--- config.mk ---
export PLATFORM = ihp-sg13g2
export DESIGN_NAME = mb16_booth_enc
export DESIGN_NICKNAME = d
export VERILOG_FILES = /design/src/rtl/mb_pkg.sv /design/src/rtl/booth_r8_digit.sv /design/src/rtl/mb16_booth_enc.sv
export SDC_FILE = /design/constraint.sdc
export NUM_CORES = 1
export LEC_CHECK = 0
export ABC_CLOCK_PERIOD_IN_PS = 2050
export BUFFER_PORTS_ARGS = -buffer_cell sg13g2_buf_1
export CAP_MARGIN = 20
export CORE_ASPECT_RATIO = 0.75
export CORE_MARGIN = 22
export CORE_UTILIZATION = 60
export DETAILED_ROUTE_END_ITERATION = 10
export PLACE_DENSITY = 0.85
export REMOVE_ABC_BUFFERS = 1
export SKIP_CTS_REPAIR_TIMING = 1
export SYNTH_ARGS = -nofsm -noshare
export SYNTH_HDL_FRONTEND = slang
export SYNTH_SLANG_ARGS = --single-unit
--- constraint.sdc ---
create_clock -name CLK -period 2.05 [get_ports CLK]
set_input_delay 0.205 -clock CLK [delete_from_list [all_inputs] [get_ports CLK]]
set_output_delay 0.205 -clock CLK [all_outputs]
set_load 0.02 [all_outputs]
--- src/rtl/mb_pkg.sv ---
// Shared definitions for the radix-8 Booth recoding pipeline.
package mb_pkg;

  localparam int GROUP_STRIDE = 3;

  typedef struct packed {
    logic s;
    logic d;
    logic t;
    logic q;
    logic n;
  } booth_sel_t;

  // Groups needed to cover a width-bit operand, including its sign extension.
  function automatic int group_cnt(input int width);
    return (width >> 2) + 2;
  endfunction

endpackage

--- src/rtl/booth_r8_digit.sv ---
// Encodes one 4-bit radix-8 Booth window {b3,b2,b1,b0} into magnitude one-hots and a negate flag.
module booth_r8_digit
  import mb_pkg::*;
(
  input  logic [3:0] i_win,
  output booth_sel_t o_sel
);

  logic [3:0] w_digit;
  logic [3:0] w_abs;
  logic       w_neg;

  // -4*b3 + 2*b2 + b1 + b0 in 4-bit two's complement; 1111 wraps cleanly to zero.
  assign w_digit = {i_win[3], i_win[3], i_win[2], 1'b0}
                 + {3'b000, i_win[1]}
                 + {3'b000, i_win[0]};
  assign w_neg   = w_digit[3];
  assign w_abs   = w_neg ? (4'd0 - w_digit) : w_digit;

  assign o_sel.s = (w_abs == 4'd1);
  assign o_sel.d = (w_abs == 4'd2);
  assign o_sel.t = (w_abs == 4'd3);
  assign o_sel.q = (w_abs == 4'd4);
  assign o_sel.n = w_neg;

endmodule

--- src/rtl/mb16_booth_enc.sv ---
// Radix-8 Booth recoder: two-stage valid/ready pipeline producing per-group
// digit selects, the registered multiplicand and the hard multiple 3*y.
module mb16_booth_enc
  import mb_pkg::*;
#(
  parameter  int WIDTH     = 16,
  parameter  int SIGNED    = 1,
  localparam int GROUP_CNT = group_cnt(WIDTH)
) (
  input  logic                 CLK,
  input  logic                 RST,
  input  logic                 in_valid,
  output logic                 in_ready,
  input  logic [WIDTH-1:0]     x,
  input  logic [WIDTH-1:0]     y,
  output logic                 out_valid,
  input  logic                 out_ready,
  output logic [GROUP_CNT-1:0] s,
  output logic [GROUP_CNT-1:0] d,
  output logic [GROUP_CNT-1:0] t,
  output logic [GROUP_CNT-1:0] q,
  output logic [GROUP_CNT-1:0] n,
  output logic [WIDTH-1:0]     my,
  output logic [WIDTH+1:0]     tmy
);

  localparam int XE_W = GROUP_STRIDE * GROUP_CNT;
  localparam int TW   = WIDTH + 2;
  localparam int HALF = WIDTH / 2;
  localparam int HI_W = TW - HALF;

  logic r_v1, r_v2;
  logic w_take_in, w_adv;

  // Stage 2 frees up when empty or drained this cycle; stage 1 only blocks when both are full.
  assign in_ready  = ~r_v1 | ~r_v2 | out_ready;
  assign w_take_in = in_valid & in_ready;
  assign w_adv     = r_v1 & (~r_v2 | out_ready);
  assign out_valid = r_v2;

  logic            w_x_ext, w_y_ext;
  logic [XE_W:0]   w_xwin;
  logic [TW-1:0]   w_ye;
  logic [HALF:0]   w_lo;

  assign w_x_ext = (SIGNED != 0) & x[WIDTH-1];
  assign w_y_ext = (SIGNED != 0) & y[WIDTH-1];
  assign w_xwin  = {{(XE_W - WIDTH){w_x_ext}}, x, 1'b0};
  assign w_ye    = {{2{w_y_ext}}, y};
  assign w_lo    = {1'b0, y[HALF-1:0]} + {1'b0, y[HALF-2:0], 1'b0};

  logic [GROUP_CNT-1:0] w_s, w_d, w_t, w_q, w_n;

  for (genvar g = 0; g < GROUP_CNT; g++) begin : g_digit
    booth_sel_t w_sel;
    booth_r8_digit u_digit (
      .i_win (w_xwin[GROUP_STRIDE*g +: 4]),
      .o_sel (w_sel)
    );
    assign w_s[g] = w_sel.s;
    assign w_d[g] = w_sel.d;
    assign w_t[g] = w_sel.t;
    assign w_q[g] = w_sel.q;
    assign w_n[g] = w_sel.n;
  end

  logic [GROUP_CNT-1:0] r_s1, r_d1, r_t1, r_q1, r_n1;
  logic [TW-1:0]        r_ye1;
  logic [HALF-1:0]      r_lo1;
  logic                 r_c1;

  // NOTE: data registers are reset as well as the valid bits, so every output reads zero during reset.
  always_ff @(posedge CLK or negedge RST) begin
    if (!RST) begin
      r_v1  <= 1'b0;
      r_s1  <= '0;
      r_d1  <= '0;
      r_t1  <= '0;
      r_q1  <= '0;
      r_n1  <= '0;
      r_ye1 <= '0;
      r_lo1 <= '0;
      r_c1  <= 1'b0;
    end else begin
      if (w_take_in)  r_v1 <= 1'b1;
      else if (w_adv) r_v1 <= 1'b0;
      if (w_take_in) begin
        r_s1  <= w_s;
        r_d1  <= w_d;
        r_t1  <= w_t;
        r_q1  <= w_q;
        r_n1  <= w_n;
        r_ye1 <= w_ye;
        r_lo1 <= w_lo[HALF-1:0];
        r_c1  <= w_lo[HALF];
      end
    end
  end

  // Upper half of ye + 2*ye; bit HALF-1 of ye lands at bit HALF of 2*ye.
  logic [HI_W-1:0] w_hi;
  assign w_hi = r_ye1[TW-1:HALF] + r_ye1[TW-2:HALF-1] + HI_W'(r_c1);

  logic [GROUP_CNT-1:0] r_s2, r_d2, r_t2, r_q2, r_n2;
  logic [WIDTH-1:0]     r_my2;
  logic [TW-1:0]        r_tmy2;

  always_ff @(posedge CLK or negedge RST) begin
    if (!RST) begin
      r_v2   <= 1'b0;
      r_s2   <= '0;
      r_d2   <= '0;
      r_t2   <= '0;
      r_q2   <= '0;
      r_n2   <= '0;
      r_my2  <= '0;
      r_tmy2 <= '0;
    end else begin
      if (w_adv)          r_v2 <= 1'b1;
      else if (out_ready) r_v2 <= 1'b0;
      if (w_adv) begin
        r_s2   <= r_s1;
        r_d2   <= r_d1;
        r_t2   <= r_t1;
        r_q2   <= r_q1;
        r_n2   <= r_n1;
        r_my2  <= r_ye1[WIDTH-1:0];
        r_tmy2 <= {w_hi, r_lo1};
      end
    end
  end

  assign s   = r_s2;
  assign d   = r_d2;
  assign t   = r_t2;
  assign q   = r_q2;
  assign n   = r_n2;
  assign my  = r_my2;
  assign tmy = r_tmy2;

endmodule

==> results of run 1 <==
[per-layer routing]
layer | track usage (%) | vias to the layer above
Metal3 | 13.32 | 48
Metal2 | 18.13 | 1679
Metal1 | - | 1898
Metal4 | 0.2634 | 0
Metal5 | 0 | -
[area by class of cell]
class	instances	area, um^2
Multi-Input combinational cell	295	3407
Inverter	7	38.10
Fill cell	676	4483
Timing Repair Buffer	151	1105
Clock buffer	17	749.3
Tie cell	3	21.77
Sequential cell	112	5487
[state kept, by name, summed over array words and instances, names as in the netlist, 5 cells and up]
signal	flops
r_lo1	7
q	5
r_n1	6
tmy	16
my	16
s	6
d	5
r_ye1	16
t	5
r_s1	6
r_q1	5
r_d1	5
r_t1	5
n	6
[cells in the final DEF, fill, tap and decap left out, drive strengths merged, types with 3 or more instances in the layout]
master,count
nor3,9
inv,7
o21ai,49
xor2,10
nand2,53
nand3b,4
nand2b,14
xnor2,15
nor2,15
a21oi,9
mux2,67
nor2b,8
a22oi,10
a21o,11
buf,168
tielo,3
dfrbpq,112
nand3,12
[stage by stage]
step | power (mW) | setup WS (ps) | util [%] | setup TNS (ps)
finish | 6.369 | 739.9 | 70.68 | 0
global route | 6.587 | 658.8 | 70.68 | 0
CTS | 6.409 | 740.0 | 70.68 | 0
detailed placement | 4.645 | 680.3 | 65.78 | 0
global placement | 4.600 | 738.6 | 65.78 | 0
floorplan | 4.254 | -121.1 | - | -819.9
[report_power, final]
part	switching, mW	internal (mW)
registers	0.167	3.50
logic	0.545	0.400
clock network	0.590	1.17
total	1.30	5.07
[critical path, stage by stage, from the launching register on]
cell and delay (ps):
dfrbpq_1 200, nand2b_1 100, nand2_1 170, buf_1 240, buf_1 250, mux2_2 230
[kinds of logic after synthesis]
kind of cell	count (synthesis)	synth area share, %
flip-flops	112	57.98
AND/OR/NAND/NOR	124	11.02
buffers and inverters	50	5.943
XOR/XNOR	25	3.835
other	1	0.07669
AO/OA/AOI/OAI	79	8.240
multiplexers	67	12.90
[path summary, 6_finish.rpt]
path | startpoint | endpoint | cells past startpoint | slack, ps
max in group asynchronous | RST | my[4] | 4 | 1230
hold reg to reg | r_t1[2] | r_t1[2] | 2 | 280
setup / recovery | out_valid | my[7] | 5 | 740
setup reg to reg | out_valid | my[7] | 5 | 740
hold / removal | in_valid | r_v1 | 2 | 90
min in group asynchronous | RST | r_s1[3] | 1 | 210
==> results.ini, run 1 <==
[outcome]
violations=max-fanout violations
status=finished with violations

[route]
drtAntennaViolNets=0
wl_per_cell_um=28.16
wl_metal4_um=336
drc_errors=0
vias=3625
top_layer_used=Metal4
dr.pass1.iters=4
routed_wl_mm=16.47
drt_iter0_markers=169
metal3_length_mm=7.891
viasPerCell=6.197
metal2_length_mm=8.246

[place]
routabilityCongestion=0.5518
place_hpwl_mm=12.92
place.port_buffers=98
placed_area_mm2=0.01006
place_inst=568

[pwr]
power_density_mw_per_mm2=589.2
peakVddDrop_uv=13170
leakage_nw=355.4

[cts]
cts.htree.levels=4
cts_made_buffers=17
cts.clk_slew.worst_paths_ps=30
cts_tree=done
clk_latency_ps=300
root_buffer=buf_8
cts.sink_count=112
clockBufferDepth=2

[cells_and_area]
num_antenna_cells=0
area_growth_pct=14.21
design_area_mm2=0.01081
stdcell_count=585
layout-drive-gt1-share_pct=4.615
nNetsFinal=623

[setup_path]
critical_path_required_ps=2220
endpoint_kind=flip-flop
crit_type=flip-flop to flip-flop
cp_data_arrival_time_ps=1480
crit_fanout=8
critPathLaunchType=flip-flop

[die]
die_height_um=152.8
nWellTaps=0
io_pins=102
fp.dieW_um=189.0
dieArea_mm2=0.02888
core_region_area_mm2=0.01529
num_rows=28
initial_core_util_pct=61.89

[synth]
ys_seq_area_share_pct=57.98
yosys-top-cells-area=dfrbpq_1 58%, mux2_1 12%, o21ai_1 4.7%
avgSynthCellArea_um2=20.66
synth.most_common_cell=dfrbpq_1
yosys_warnings=1
synth_cells=458
synth_top_area_share_pct=57.98
synth_top_cell_by_area=dfrbpq_1
syn_area_mm2=0.009464
synth_ff_type=dfrbpq_1
yosysUniqueCellTypes=31
ys_ff_latch=112
synth.top_cells.by_count=112 x dfrbpq_1, 64 x mux2_1, 53 x nand2_1, 49 x o21ai_1, 16 x buf_1

[sta]
finalCritPeriodShare_pct=63.91
relSlewSlack_pct=89.19
finClkSkew_ps=5.641
timing.hold.ws_ps=92.98
fmax_mhz=763.3
min_period_ps=1310
drv_fanout=1
worst_pin_slew_ps=271.2
finalSetupViolCount=0
hold_viol=0
rsz0062_at_grt=no
finalMaxSlewViolations=0

[global_routing]
grt.total_usage_pct=7.792
antenna_found_initial=0
grt_pass1_wl_mm=26.13
grt_pass1_vias=3942
grt_overflow=0
grt_max_degree=17

[job]
max_cap_viol_count=0

[min_path]
hold_class=input port to flip-flop

(Power assumes the default switching activity.)
==> run 2: changes to the inputs <==
- ABC_CLOCK_PERIOD_IN_PS: 2050 -> 1100
- CORE_UTILIZATION: 60 -> 50
- PLACE_DENSITY: 0.85 -> 0.75
- clock period: 2.05 -> 1.1 ns (I/O delays scaled with it)
==> results.ini, run 2 (synthesized netlist as in run 1, its figures left out) <==
[pwr]
comb_power_share_pct=15.6  ; +0.8 points
peakVddDrop_uv=13380  ; +1.6%
leakage_nw=536.2  ; +51%
intPower_mw=9.540  ; +88%
power_density_mw_per_mm2=1060  ; +80%
pwr-share-seq_pct=57.0  ; -0.6 points
clockPowerShare_pct=27.3  ; -0.3 points
switchingPower_mw=2.426  ; +86%
finalPower_mw=11.97  ; +88%
swShare_pct=20.27  ; -0.18 points

[place]
pre_cts_ws_ps=-16.95  ; -697.2 ps
placed_area_mm2=0.01042  ; +3.6%
place_hpwl_mm=13.19  ; +2.0%
place.port_buffers=98  ; unchanged
routabilityCongestion=0.5267  ; -4.5%

[job]
max_cap_viol_count=0  ; unchanged

[cts]
cts_made_buffers=17  ; unchanged
root_buffer=buf_8
cts.clk_slew.worst_paths_ps=30  ; about the same
cts.sink_count=112  ; unchanged
cts_tree=done
cts.htree.levels=4  ; unchanged
clk_latency_ps=300  ; about the same
clockBufferDepth=2  ; unchanged

[global_routing]
grt_max_degree=17  ; unchanged
antenna_found_initial=0  ; unchanged
grt.total_usage_pct=6.828  ; -0.96 points
grt_overflow=0  ; unchanged
grt_pass1_vias=3818  ; -3.1%
grt_pass1_wl_mm=25.68  ; -1.7%

[die]
dieArea_mm2=0.03310  ; +15%
num_rows=31  ; +11%
nWellTaps=0  ; unchanged
io_pins=102  ; unchanged
core_region_area_mm2=0.01856  ; +21%
fp.dieW_um=202.9  ; +7.3%
die_height_um=163.1  ; +6.8%
initial_core_util_pct=50.99  ; -11 points

[setup_path]
critPathLaunchType=flip-flop
crit_chain=a21o_1, a22oi_1, mux2_2, or4_1, nand3_1
crit_type=flip-flop to flip-flop
critical_path_required_ps=1280  ; -940 ps
crit_fanout=5  ; -3
max_stage_delay_ps=240  ; about the same
cpMaxStageDelayCell=mux2_2
cp_data_arrival_time_ps=1260  ; -220 ps
endpoint_kind=flip-flop

[cells_and_area]
design_area_mm2=0.01129  ; +4.4%
fill_cells=919  ; +36%
area_growth_pct=19.25
regArea_mm2=0.005494  ; +0.13%
nNetsFinal=654  ; +5.0%
multi_input_area_mm2=0.003413  ; +0.16%
layout_commonest_cell=buf_1
layout-drive-gt1-share_pct=8.117  ; +3.5 points
layout_common_cells=155 x buf_1, 108 x dfrbpq_1, 64 x mux2_1, 52 x nand2_1, 49 x o21ai_1
num_antenna_cells=0  ; unchanged

[sta]
hold_viol=0  ; unchanged
finalSetupViolCount=0  ; unchanged
relSlewSlack_pct=89.66  ; +0.48 points
worst_pin_slew_ps=259.2  ; -11.94 ps
fmax_mhz=922.2  ; +21%
drv_fanout=1  ; unchanged
finalMaxSlewViolations=0  ; unchanged
finClkSkew_ps=5.499  ; -0.1424 ps
min_period_ps=1084  ; -225.6 ps
rsz0062_at_grt=yes
finalCritPeriodShare_pct=98.58  ; +35 points
fin_ws_ps=15.59  ; -724.4 ps

[route]
drc_errors=0  ; unchanged
drtAntennaViolNets=0  ; unchanged
drt_iter0_markers=220  ; +30%
wl_per_cell_um=27.31  ; -3.0%
routed_wl_mm=16.82  ; +2.1%
vias=3673  ; +1.3%
viasPerCell=5.963  ; -3.8%
dr.pass1.iters=4  ; unchanged

[outcome]
status=finished with violations
violations=max-fanout violations

[min_path]
hold_class=input port to flip-flop

==> run 2: layout make-up <==
type	count	area share (%)
Clock buffer	17	6.640
Timing Repair Buffer	182	13.91
Inverter	7	0.3376
Sequential cell	112	48.68
Multi-Input combinational cell	295	30.24
Tie cell	3	0.1929
==> run 2: power by group through the flow <==
stage                     clock network [mW]  logic, mW  registers, mW
after floorplan                            0      0.796           7.13
after global placement                     0       1.84           6.83
after detailed placement                   0       1.88           6.87
after CTS                               3.32       1.89           6.83
after global routing                    3.46       2.07           6.89
final                                   3.27       1.87           6.82
==> run 2: metal layers <==
layer | global-route usage (%) | routed length [um]
Metal3 | 11.16 | 7562
Metal4 | 0 | 232
Metal5 | 0 | 0
Metal2 | 16.85 | 9027
==> run 2: through the flow <==
step	hold WS [ps]	TNS (ps)	utilization, %	cells
3_5_place_dp	275.1	-53.40	56.13	592
6_report	18.30	0	60.80	616
5_1_grt	11.15	-60.52	60.80	616
2_1_floorplan	206.8	-63010	-	417
4_1_cts	-36.44	-106.1	60.17	609
3_3_place_gp	268.9	0	56.09	591
==> run 2: path summary, 6_finish.rpt <==
check                          from         to  slack (ps)  cells past startpoint
setup / recovery           r_ye1[9]    tmy[15]          20                      5
hold / removal                y[11]  r_ye1[11]          20                      2
setup reg to reg           r_ye1[9]    tmy[15]          20                      5
hold reg to reg              my[11]     my[11]         280                      2
max in group asynchronous       RST    r_q1[3]         510                      3
min in group asynchronous       RST   r_ye1[0]         300                      2
==> run 2: worst max-delay path: cells and delay by family, from the launching register on <==
family             cells  cell delay [ps]
AOI/OAI and AO/OA      2              320
muxes                  1              240
and+or+nand+nor        2              220
DFF                    1              190
==> run 3: changes to the inputs <==
- SETUP_SLACK_MARGIN: default -> 0.3
==> results.ini, run 3 (synthesized netlist as in run 1, its figures left out) <==
[cts]
cts.htree.levels=4  ; unchanged
clk_latency_ps=290  ; about the same
root_buffer=buf_8
cts_tree=done
clockBufferDepth=2  ; unchanged
cts.sink_count=112  ; unchanged
cts.clk_slew.worst_paths_ps=30  ; about the same
cts_made_buffers=17  ; unchanged

[sta]
min_period_ps=1117  ; +32.28 ps
finalSetupViolCount=2  ; +2
finalCritPeriodShare_pct=101.5  ; +2.9 points
relSlewSlack_pct=90.51  ; +0.85 points
finalMaxSlewViolations=0  ; unchanged
worst_pin_slew_ps=237.9  ; -21.30 ps
fin_ws_ps=-16.69  ; -32.28 ps
fmax_mhz=895.5  ; -2.9%
drv_fanout=1  ; unchanged
hold_viol=0  ; unchanged
finClkSkew_ps=3.022  ; -2.477 ps
rsz0062_at_grt=yes

[route]
drt_iter0_markers=224  ; +1.8%
wl_per_cell_um=28.84  ; +5.6%
routed_wl_mm=18.57  ; +10%
drtAntennaViolNets=0  ; unchanged
drc_errors=0  ; unchanged
dr.pass1.iters=4  ; unchanged
viasPerCell=5.960  ; about the same
vias=3838  ; +4.5%

[die]
num_rows=31  ; unchanged
die_height_um=163.1  ; unchanged
initial_core_util_pct=50.99  ; unchanged
nWellTaps=0  ; unchanged
dieArea_mm2=0.03310  ; unchanged
fp.dieW_um=202.9  ; unchanged
io_pins=102  ; unchanged
core_region_area_mm2=0.01856  ; unchanged

[setup_path]
crit_buf_inv=0  ; unchanged
critical_path_required_ps=1280  ; about the same
endpoint_kind=flip-flop
crit_fanout=5  ; unchanged
crit_chain=a21o_1, a22oi_1, mux2_2, or4_1, nand3_1
cp_data_arrival_time_ps=1290  ; +30 ps
crit_type=flip-flop to flip-flop
crit_family=compound AO/OA/AOI/OAI gates
critPathLaunchType=flip-flop
cpMaxStageDelayCell=mux2_2
max_stage_delay_ps=240  ; about the same

[global_routing]
grt_pass1_vias=3818  ; unchanged
grt_max_degree=17  ; unchanged
grt_pass1_wl_mm=25.68  ; unchanged
antenna_found_initial=0  ; unchanged
grt_overflow=0  ; unchanged
grt.total_usage_pct=6.828  ; unchanged

[pwr]
peakVddDrop_uv=13520  ; +1.0%
leakage_nw=490.3  ; -8.6%
power_density_mw_per_mm2=973.7  ; -8.2%

[place]
place.port_buffers=98  ; unchanged
pre_cts_ws_ps=-16.95  ; unchanged
place_hpwl_mm=13.19  ; unchanged
routabilityCongestion=0.5267  ; unchanged
place_inst=592  ; unchanged

[cells_and_area]
area_growth_pct=35.31
stdcell_count=644  ; +4.5%
layout_commonest_cell=buf_1
layout-drive-gt1-share_pct=20.34  ; +12 points
layout_common_cells=143 x buf_1, 105 x dfrbpq_1, 64 x mux2_1, 49 x o21ai_1, 40 x buf_16
num_antenna_cells=0  ; unchanged
fin_util_pct=68.99  ; +8.2 points
fill_cells=788  ; -14%
nNetsFinal=682  ; +4.3%

[job]
max_cap_viol_count=0  ; unchanged

[outcome]
status=finished with violations
violations=max-fanout violations, negative setup slack

[min_path]
hold_class=input port to flip-flop

run 3: worst paths after layout:
kind | startpoint | to | slack (ps) | cells past startpoint
setup / recovery | r_ye1[8] | tmy[15] | -20 | 5
hold / removal | y[11] | r_ye1[11] | 20 | 2
setup reg to reg | r_ye1[8] | tmy[15] | -20 | 5
hold reg to reg | my[11] | my[11] | 280 | 2
max in group asynchronous | RST | r_t1[3] | 530 | 3
min in group asynchronous | RST | r_ye1[0] | 280 | 2
run 3: area by class of cell:
class	count	area [um^2]	area share, %
clock buffers	17	749.3	5.852
inverters	7	38.10	0.2975
multi-input cells	295	3567	27.85
flip-flops and latches	112	5499	42.94
tie cells	3	21.77	0.1700
repair buffers	210	2930	22.88
run 3: worst register-to-register path: stages, from the launching register on:
cell and delay [ps]:
dfrbpq_2 200, a21o_1 130, a22oi_1 210, mux2_2 240, or4_1 180, nand3_1 40
run 3: where the power goes:
part           internal, mW  switching [mW]  total [mW]
Sequential             6.53           0.327        6.86
Clock                  2.18            1.10        3.28
Combinational          1.20            1.14        2.34
Total                  9.90            2.57        12.5
run 3: routing by layer:
layer,vias to the layer above,GRT usage (%),wire (um)
Metal1,2023,-,-
Metal2,1754,16.85,10500
Metal3,59,11.16,7814
Metal4,2,0,262
Metal5,-,0,0
run 3: metrics by stage:
step | TNS [ps] | area (um^2) | hold WS (ps) | total power [mW]
after global placement | 0 | 10410 | 268.9 | 8.670
after detailed placement | -53.40 | 10420 | 275.1 | 8.748
after floorplan | -63010 | 8954 | 206.8 | 7.928
after global routing | -160.4 | 12810 | 10.97 | 12.92
final | -22.69 | 12810 | 20.33 | 12.47
after CTS | -106.1 | 11170 | -36.44 | 12.04
